--- config.mk ---
export PLATFORM = asap7
export DESIGN_NAME = vga_grid_display
export DESIGN_NICKNAME = d
export VERILOG_FILES = /design/src/rtl/vga_grid_display.sv
export SDC_FILE = /design/constraint.sdc
export NUM_CORES = 1
export LEC_CHECK = 0
export ABC_AREA = 1
export BUFFER_PORTS_ARGS = -buffer_cell BUFx2_ASAP7_75t_R
export CAP_MARGIN = 20
export CORE_MARGIN = 1
export CORE_UTILIZATION = 25
export CORNER = WC
export CTS_BUF_LIST = BUFx4_ASAP7_75t_R BUFx8_ASAP7_75t_R BUFx16f_ASAP7_75t_R
export CTS_CLUSTER_SIZE = 12
export DETAILED_ROUTE_END_ITERATION = 10
export PLACE_DENSITY = 0.53
export SYNTH_ARGS = -nofsm -noshare
export SYNTH_HDL_FRONTEND = slang
export SYNTH_SLANG_ARGS = --single-unit
--- constraint.sdc ---
# times in ps, capacitances in fF
create_clock -name clk -period 2310 [get_ports clk]
set_clock_uncertainty 20 [all_clocks]
set_input_delay 115.5 -clock clk [delete_from_list [all_inputs] [get_ports clk]]
set_output_delay 115.5 -clock clk [all_outputs]
set_load 5 [all_outputs]
--- src/rtl/vga_grid_display.sv ---
// VGA timing plus three-stage board renderer.
// Shadowed cell/cursor capture at vblank start; blinking cursor.
module vga_grid_display #(
    parameter int H_ACTIVE     = 640,
    parameter int H_FP         = 16,
    parameter int H_SYNC       = 96,
    parameter int H_BP         = 48,
    parameter int V_ACTIVE     = 480,
    parameter int V_FP         = 10,
    parameter int V_SYNC       = 2,
    parameter int V_BP         = 33,
    parameter int ROWS         = 5,
    parameter int COLS         = 5,
    parameter int BOARDS       = 2,
    parameter int CELL_LOG2    = 5,
    parameter int BOARD_X0     = 96,
    parameter int BOARD_GAP    = 128,
    parameter int BOARD_Y0     = 160,
    parameter int BLINK_FRAMES = 30
) (
    input  logic                           clk,
    input  logic                           rst,
    input  logic                           pix_en,
    input  logic [BOARDS*ROWS*COLS*4-1:0]  cells,
    input  logic                           cursor_en,
    input  logic [$clog2(BOARDS)-1:0]      cursor_board,
    input  logic [$clog2(ROWS)-1:0]        cursor_row,
    input  logic [$clog2(COLS)-1:0]        cursor_col,
    output logic                           hsync,
    output logic                           vsync,
    output logic                           sync_b,
    output logic                           blank_b,
    output logic [7:0]                     r,
    output logic [7:0]                     g,
    output logic [7:0]                     b,
    output logic                           frame_start,
    output logic [9:0]                     x,
    output logic [9:0]                     y
);

    localparam int HT     = H_ACTIVE + H_FP + H_SYNC + H_BP;
    localparam int VT     = V_ACTIVE + V_FP + V_SYNC + V_BP;
    localparam int HS_ON  = H_ACTIVE + H_FP;
    localparam int HS_OFF = HS_ON + H_SYNC;
    localparam int VS_ON  = V_ACTIVE + V_FP;
    localparam int VS_OFF = VS_ON + V_SYNC;
    localparam int CELL   = 1 << CELL_LOG2;
    localparam int BRD_W  = COLS * CELL;
    localparam int BRD_H  = ROWS * CELL;
    localparam int PITCH  = BRD_W + BOARD_GAP;
    localparam int BW     = $clog2(BOARDS);
    localparam int RW     = $clog2(ROWS);
    localparam int CW     = $clog2(COLS);
    localparam int NCELL  = BOARDS * ROWS * COLS;
    localparam int IW     = (NCELL > 1) ? $clog2(NCELL) : 1;
    localparam int CNTW   = (BLINK_FRAMES > 1) ? $clog2(BLINK_FRAMES) : 1;

    logic x_wrap, y_wrap, cap;

    logic [NCELL*4-1:0] sh_cells;
    logic               sh_cen;
    logic [BW-1:0]      sh_cb;
    logic [RW-1:0]      sh_cr;
    logic [CW-1:0]      sh_cc;
    logic [CNTW-1:0]    blink_cnt;
    logic               blink_ph;

    logic [11:0]          xe, ye, oy, ox_k;
    logic                 d_in_y, d_hit;
    logic [BW-1:0]        d_board;
    logic [RW-1:0]        d_row;
    logic [CW-1:0]        d_col;
    logic [CELL_LOG2-1:0] d_lx, d_ly;
    logic                 d_hs, d_vs, d_act;

    logic                 s1_hs, s1_vs, s1_act, s1_hit;
    logic [BW-1:0]        s1_board;
    logic [RW-1:0]        s1_row;
    logic [CW-1:0]        s1_col;
    logic [CELL_LOG2-1:0] s1_lx, s1_ly;

    logic [IW-1:0]  idx;
    logic [3:0]     code;
    logic           cur_hit, border;
    logic [23:0]    pix;

    assign x_wrap = (x == 10'(HT - 1));
    assign y_wrap = (y == 10'(VT - 1));
    assign cap    = pix_en && x_wrap && (y == 10'(V_ACTIVE - 1));

    // Stage 0: raster counters
    always_ff @(posedge clk or posedge rst) begin
        if (rst) begin
            x <= '0;
            y <= '0;
        end else if (pix_en) begin
            x <= x_wrap ? 10'd0 : x + 10'd1;
            if (x_wrap)
                y <= y_wrap ? 10'd0 : y + 10'd1;
        end
    end

    // Vblank-start capture of board data, cursor and blink phase
    always_ff @(posedge clk or posedge rst) begin
        if (rst) begin
            frame_start <= 1'b0;
            sh_cells    <= '0;
            sh_cen      <= 1'b0;
            sh_cb       <= '0;
            sh_cr       <= '0;
            sh_cc       <= '0;
            blink_cnt   <= '0;
            blink_ph    <= 1'b1;
        end else begin
            frame_start <= cap;
            if (cap) begin
                sh_cells <= cells;
                sh_cen   <= cursor_en;
                sh_cb    <= cursor_board;
                sh_cr    <= cursor_row;
                sh_cc    <= cursor_col;
                if (blink_cnt == CNTW'(BLINK_FRAMES - 1)) begin
                    blink_cnt <= '0;
                    blink_ph  <= ~blink_ph;
                end else begin
                    blink_cnt <= blink_cnt + CNTW'(1);
                end
            end
        end
    end

    // Stage 1 decode: which board/cell the counter sits in, plus sync/blank
    always_comb begin
        xe      = {2'b00, x};
        ye      = {2'b00, y};
        oy      = ye - 12'(BOARD_Y0);
        d_in_y  = (ye >= 12'(BOARD_Y0)) && (oy < 12'(BRD_H));
        d_hit   = 1'b0;
        d_board = '0;
        d_col   = '0;
        d_lx    = '0;
        ox_k    = '0;
        for (int k = 0; k < BOARDS; k++) begin
            ox_k = xe - 12'(BOARD_X0 + k * PITCH);
            if (d_in_y && xe >= 12'(BOARD_X0 + k * PITCH) &&
                ox_k < 12'(BRD_W)) begin
                d_hit   = 1'b1;
                d_board = BW'(k);
                d_col   = ox_k[CELL_LOG2 +: CW];
                d_lx    = ox_k[CELL_LOG2-1:0];
            end
        end
        d_row = oy[CELL_LOG2 +: RW];
        d_ly  = oy[CELL_LOG2-1:0];
        d_hs  = !(x >= 10'(HS_ON) && x < 10'(HS_OFF));
        d_vs  = !(y >= 10'(VS_ON) && y < 10'(VS_OFF));
        d_act = (x < 10'(H_ACTIVE)) && (y < 10'(V_ACTIVE));
    end

    // Stage 1 register
    always_ff @(posedge clk or posedge rst) begin
        if (rst) begin
            s1_hs    <= 1'b1;
            s1_vs    <= 1'b1;
            s1_act   <= 1'b0;
            s1_hit   <= 1'b0;
            s1_board <= '0;
            s1_row   <= '0;
            s1_col   <= '0;
            s1_lx    <= '0;
            s1_ly    <= '0;
        end else if (pix_en) begin
            s1_hs    <= d_hs;
            s1_vs    <= d_vs;
            s1_act   <= d_act;
            s1_hit   <= d_hit;
            s1_board <= d_board;
            s1_row   <= d_row;
            s1_col   <= d_col;
            s1_lx    <= d_lx;
            s1_ly    <= d_ly;
        end
    end

    // Stage 2 colour selection in priority order
    always_comb begin
        idx     = IW'((int'(s1_board) * ROWS + int'(s1_row)) * COLS
                      + int'(s1_col));
        code    = 4'(sh_cells >> {idx, 2'b00});
        cur_hit = sh_cen && blink_ph && (sh_cb == s1_board) &&
                  (sh_cr == s1_row) && (sh_cc == s1_col);
        border  = (s1_lx < CELL_LOG2'(2)) ||
                  (s1_lx >= CELL_LOG2'(CELL - 2)) ||
                  (s1_ly < CELL_LOG2'(2)) ||
                  (s1_ly >= CELL_LOG2'(CELL - 2));
        pix     = 24'h000000;
        if (!s1_act) begin
            pix = 24'h000000;
        end else if (s1_hit && cur_hit && border) begin
            pix = 24'hFFFF00;
        end else if (s1_hit && (s1_lx == '0 || s1_ly == '0)) begin
            pix = 24'h404040;
        end else if (s1_hit) begin
            case (code)
                4'd0:    pix = 24'h000080;
                4'd1:    pix = 24'h808080;
                4'd2:    pix = 24'hFF0000;
                4'd3:    pix = 24'hFFFFFF;
                4'd4:    pix = 24'h800000;
                default: pix = 24'hFF00FF;
            endcase
        end
    end

    // Stage 2 output register
    always_ff @(posedge clk or posedge rst) begin
        if (rst) begin
            hsync   <= 1'b1;
            vsync   <= 1'b1;
            sync_b  <= 1'b1;
            blank_b <= 1'b0;
            r       <= '0;
            g       <= '0;
            b       <= '0;
        end else if (pix_en) begin
            hsync   <= s1_hs;
            vsync   <= s1_vs;
            sync_b  <= s1_hs & s1_vs;
            blank_b <= s1_act;
            r       <= pix[23:16];
            g       <= pix[15:8];
            b       <= pix[7:0];
        end
    end

endmodule

==> metrics.md, run 1 <==
| Metric | Value |
|---|---|
| Outcome | finished, final reports clean |
| Total power | 293 µW |
| Register area | 102 µm² |
| Fmax | 767 MHz |
| Critical path origin | s1_board |
| H-tree Lvls | 1 |
| Gate count of the mapped netlist | 1,651 |
| Sink Count | 269 |
| Slew Limit Fails | 0 |
| Minimum clock period | 1303 ps |
| Vias in the first global route | 16,003 |
| Hold path depth | 3 |
| DR WL/cell | 2.46 µm |
| FF-to-FF End | b[5] |
| Die area | 0.00104 mm² |
| TNS Setup | 0 ps |
| Top_reg_cell synth | DFFASRHQNx1 |
| Total global-route track usage | 0.0725 |
| Via/cell ratio | 6.65 |
| Worst Slack Setup Final | 1007 ps |
| Max_cap viols | 0 |
| Synth top cells by count | AO21x1, DFFASRHQNx1, NOR2x1 |
| Crit path kind | reg2reg |
| M4 WL | 503 µm |
| Post-Syn Area per Cell | 0.138 µm² |
| Worst Setup End Kind | flop |
| Final net count | 2,550 |
| Sequential area share after synthesis | 0.446 |
| Number of buffers created by CTS | 26 |
| Distinct cells, synth | 37 |
| Req. time, crit path | 2387 ps |
| Area leader, netlist | DFFASRHQNx1 |
| Maximum vdd drop | 501 µV |
| Crit path max fanout | 62 |
| Critical path launch point type | flop |
| CTS tree | done |
| Area contributors post-synth | DFFASRHQNx1, AO21x1, NOR2x1 |
| Port bufs | 259 |
| CORE AREA | 905 µm² |
| Routed WL | 6430 µm |
| First-pass GRT wire length | 9480 µm |
| Die Y | 32.2 µm |
| Register bit count reported by yosys | 269 |
| Share of post-route cells with drive strength above 1 | 0.285 |
| Area growth, synth to finish | 24.7% |
| DRT iter0 DRCs | 408 |
| Fin cells | 2,615 |
| Fin. Hold Viols | 0 |
| FILL cells | 4,207 |
| Pleak | 3000 nW |
| Slew margin rel. | 0.145 |
| Post_cts resized | 0 |
| Synth Cell Area | 228 µm² |
| GPL Wtd Cong | 0.567 |
| Worst reg2reg setup slack | 1007 ps |
| Hold crit path type | in2reg |
| RSZ-0062 raised after global routing | no |
| Slew @ Worst Pin | 274 ps |
| Cell with the most instances after synthesis | AO21x1 |
| Worst skew pair latency | 147 ps |
| Root Driver | BUFx8 |
| Post-DP HPWL | 4740 µm |
| Hold Path End | sh_cells[126] |
| Worst Hold Launch | cells[126] |
| DRC viols | 0 |
| R2R cell count | 20 |
| N_diodes | 0 |
| DR vias | 17,380 |
| Setup WS pre-CTS | 1002 ps |
| Fin crit share | 0.564 |
| Inst Count DP | 2,357 |
| Synth top area share | 0.446 |
| DRT Pass-1 Iters | 4 |
| RR Startpoint | s1_board |
| Area of the multi-input gates | 111 µm² |
| Starting Density | 0.252 |
| Pwr Density | 1030 mW/mm² |
| CTS max path bufs | 3 |
| # IOs | 260 |
| Routed Antenna Nets | 0 |
| Worst path arrival time | 1380 ps |
| Synth warn | 1 |
| Final setup vio count | 0 |
| Die extent in x | 32.2 µm |
| M3 WL | 3060 µm |
| Largest net degree at the start of global routing | 86 |
| Wire length on M2 | 2610 µm |
| Reg clk slew, reported paths | 20 ps |
| Rows | 111 |
| GRT Residual Overflow | 0 |
| Post-synth ARST share | 1.00 |
## layout by cell type, fill, tap and decap left out, types with 2 or more instances in the layout
master,n
XOR2x2,23
FAx1,2
INVx3,3
NAND2x1,125
NAND2x2,4
AND2x2,57
NOR3x1,5
AOI211x1,12
OA211x2,3
BUFx2,500
AO22x1,7
OA21x2,22
TIEHIx1,269
XNOR2x2,4
OR5x1,3
OR3x1,9
INVx2,6
OR4x1,5
AO221x1,2
AND5x1,5
AOI21x1,72
AOI22x1,3
BUFx8,3
DFFASRHQNx1,269
NOR2x1,250
NAND3x1,6
BUFx16f,23
BUFx3,5
AND3x1,56
INVx1,114
BUFx5,6
OAI21x1,132
AND4x1,4
AO21x1,321
## metrics by stage
| stage | util | hold WS (ps) | area, µm² |
|---|---|---|---|
| after floorplan | - | 59.1 | 240 |
| final | 0.315 | 9.41 | 285 |
| after detailed placement | 0.287 | 62.7 | 260 |
| after CTS | 0.314 | 0.154 | 284 |
| after global placement | 0.287 | 63.3 | 260 |
| after global routing | 0.315 | 0.163 | 285 |
## what timing repair did
action | in CTS | in global routing
endpoints found under the hold margin | 179 | 8
hold buffers | 222 | 8
setup buffers | 0 | 0
## final cells by class
type                       instances  area share
inverter                         124      0.0198
clock buffer                      26      0.0277
sequential                       269       0.358
clock inverter                     2     0.00174
multi-input combinational       1135       0.390
tap                              278      0.0285
tie                              269      0.0413
timing repair buffer             512       0.132
## per-layer routing
metal,share of wire,GRT usage,vias up
M7,0,0,-
M6,0,0,0
M5,0.040,0.0187,0
M2,0.41,0.174,9766
M3,0.48,0.144,890
M1,-,-,6527
M4,0.078,0.0178,197
## cell families after synthesis
group	share of synthesized area
fa+ha+maj	0.00179
buf+inv	0.0665
flops	0.446
compound gates	0.255
xor+xnor	0.0190
other cells	0.000192
simple gates	0.211
## worst max path at each step
stage | end | depth (start not counted)
after floorplan | blink_ph | 1
after global placement | b[5] | 20
after detailed placement | b[5] | 20
after CTS | b[5] | 20
after global routing | b[5] | 20
final | b[5] | 20
## worst max-delay path: stages, from the launching register on
cell,delay [ps]
DFFASRHQNx1,152
NOR3x2,83
XOR2x2,75
INVx1,25
FAx1,115
FAx1,134
BUFx5,97
INVx3,148
AO21x1,63
AOI211x1,32
NAND2x1,30
OAI21x1,22
NAND2x1,21
NAND2x1,22
NOR2x1,27
NOR2x1,28
NOR2x1,34
NAND2x1,34
NOR2x1,34
OAI21x1,25
OAI21x1,20
## report_power, final
| group | leakage, nW | switching, mW | internal [mW] |
|---|---|---|---|
| sequential | 729 | 0.00205 | 0.0871 |
| clock | 179 | 0.0423 | 0.0579 |
| combinational | 2090 | 0.0614 | 0.0386 |
| total | 3000 | 0.106 | 0.184 |
## sequential cells by signal, indices dropped and copies added (netlist names), 3 cells and up
signal,flops
s1_row,3
r,3
sh_cr,3
g,3
blink_cnt,5
s1_col,3
y,10
sh_cc,3
x,10
sh_cells,200
s1_lx,5
b,3
s1_ly,5
Note: power is estimated with default switching activity, not from simulation.
==> run 2, diff against run 1 <==
clock period = 1320 ps   (was 2310 ps; I/O delays follow)
==> metrics.md, run 2 (synthesized netlist as in run 1, its figures left out) <==
| Metric | Value |
|---|---|
| DRT iter0 DRCs | 453 |
| Hold crit path type | in2reg |
| Outcome | finished, final reports clean |
| CTS max path bufs | 3 |
| GRT Residual Overflow | 0 |
| Post_cts resized | 0 |
| Worst path arrival time | 1276 ps |
| Pleak | 3460 nW |
| Share of post-route cells with drive strength above 1 | 0.381 |
| Reg with most FFs | sh_cells |
| Worst Setup End Kind | flop |
| Fmax | 833 MHz |
| Commonest non-fill, non-tap cell in the layout | BUFx2 |
| Post-CTS Setup Inserts | 0 |
| Critical path launch point type | flop |
| Sink Count | 269 |
| Maximum vdd drop | 1050 µV |
| Commonest non-fill, non-tap cells in the layout | BUFx2, AO21x1, DFFASRHQNx1, TIEHIx1, NOR2x1 |
| Number of buffers created by CTS | 26 |
| Root Driver | BUFx8 |
| Crit-path slowest cell | DFFASRHQNx1 |
| Crit path max fanout | 36 |
| Worst skew pair latency | 144 ps |
| Req. time, crit path | 1395 ps |
| Rows | 111 |
| RSZ-0062 raised after global routing | no |
| Worst path bufs/invs | 2 |
| Vias in the first global route | 17,500 |
| Fin. Hold Viols | 0 |
| DRC viols | 0 |
| Post-DP HPWL | 4780 µm |
| Reg clk slew, reported paths | 19 ps |
| CORE AREA | 905 µm² |
| Fin crit share | 0.909 |
| Slew margin rel. | 0.0762 |
| Pwr Density | 1660 mW/mm² |
| Hold-fix buffers at CTS | 480 |
| Worst reg2reg setup slack | 120 ps |
| Fin cells | 2,980 |
| N_diodes | 0 |
| Final net count | 2,915 |
| DR WL/cell | 2.23 µm |
| Max_cap viols | 0 |
| First-pass GRT wire length | 9900 µm |
| # IOs | 260 |
| DR vias | 18,875 |
| Port bufs | 259 |
| Final setup vio count | 0 |
| Total global-route track usage | 0.0749 |
| Routed Antenna Nets | 0 |
| Max FFs per register | 200 |
| Crit path kind | reg2reg |
| Slew @ Worst Pin | 296 ps |
| Die area | 0.00104 mm² |
| Critical Path Max Stage Delay | 152 ps |
| Top Registers | sh_cells (200), x (10), y (10) |
| Routed WL | 6650 µm |
| DRT Pass-1 Iters | 4 |
| CP top delay family | simple AND/OR/NAND/NOR gates |
| Via/cell ratio | 6.33 |
| TNS Setup | 0 ps |
| Critical Path, Cell by Cell | NOR3x2 > XOR2x2 > INVx1 > FAx1 > FAx1 > BUFx3 > AND2x2 > AO21x1 > AOI211x1 > NAND2x1 > OAI21x1 > NAND2x1 > NAND2x1 > NOR2x1 > NOR2x1 > NOR2x1 > NAND2x1 > NOR2x1 > OAI21x1 > OAI21x1 |
| CTS tree | done |
| Die Y | 32.2 µm |
| GPL Wtd Cong | 0.561 |
| Inst Count DP | 2,360 |
| Area growth, synth to finish | 36.4% |
| Starting Density | 0.252 |
| Minimum clock period | 1200 ps |
| Slew Limit Fails | 0 |
| Min Hold Slack | 9.96 ps |
| Largest net degree at the start of global routing | 102 |
| Die extent in x | 32.2 µm |
| H-tree Lvls | 1 |
## run 2: area by class of cell
type / count / area, µm²
clock inverter: 2 / 0.496
inverter: 124 / 5.67
timing repair buffer: 877 / 64.5
clock buffer: 26 / 7.90
multi-input combinational: 1135 / 111
tie: 269 / 11.8
sequential: 269 / 102
tap: 278 / 8.11
fill: 4423 / 593
## run 2: metrics by stage
step                       util  worst slack (ps)  total power [mW]  instance area, µm²
after global routing      0.344              62.7             0.540                 312
after floorplan               -               243             0.299                 240
after detailed placement  0.287               115             0.329                 260
after CTS                 0.335               108             0.519                 303
final                     0.344               120             0.519                 312
after global placement    0.287               125             0.328                 260
## run 2: path summary, 6_finish.rpt
check / startpoint / to / depth (start not counted)
max in group asynchronous: rst / sh_cells[32] / 6
min in group asynchronous: rst / x[1] / 4
worst max register to register: s1_board / b[5] / 20
worst min register to register: b[7] / b[7] / 1
worst max-delay path: s1_board / b[5] / 20
worst min-delay path: cells[137] / sh_cells[137] / 5
## run 2: report_power, final
part / switching (mW) / total [mW] / internal [mW]
Clock: 0.0752 / 0.177 / 0.101
Combinational: 0.110 / 0.185 / 0.0729
Sequential: 0.00355 / 0.157 / 0.153
## run 2: worst min-delay path, delay by kind of cell
kind	cells	cell delay, ps
buffers and inverters	4	101
AOI/OAI and AO/OA	1	29
## run 2: routing by layer
metal	share of wire	vias up	wire, µm	GRT usage
M7	0	-	0	0
M6	0	0	0	0
M5	0.030	0	199	0.0152
M4	0.073	172	485	0.0181
M3	0.49	923	3250	0.153
M2	0.41	10523	2720	0.178
M1	-	7257	-	-
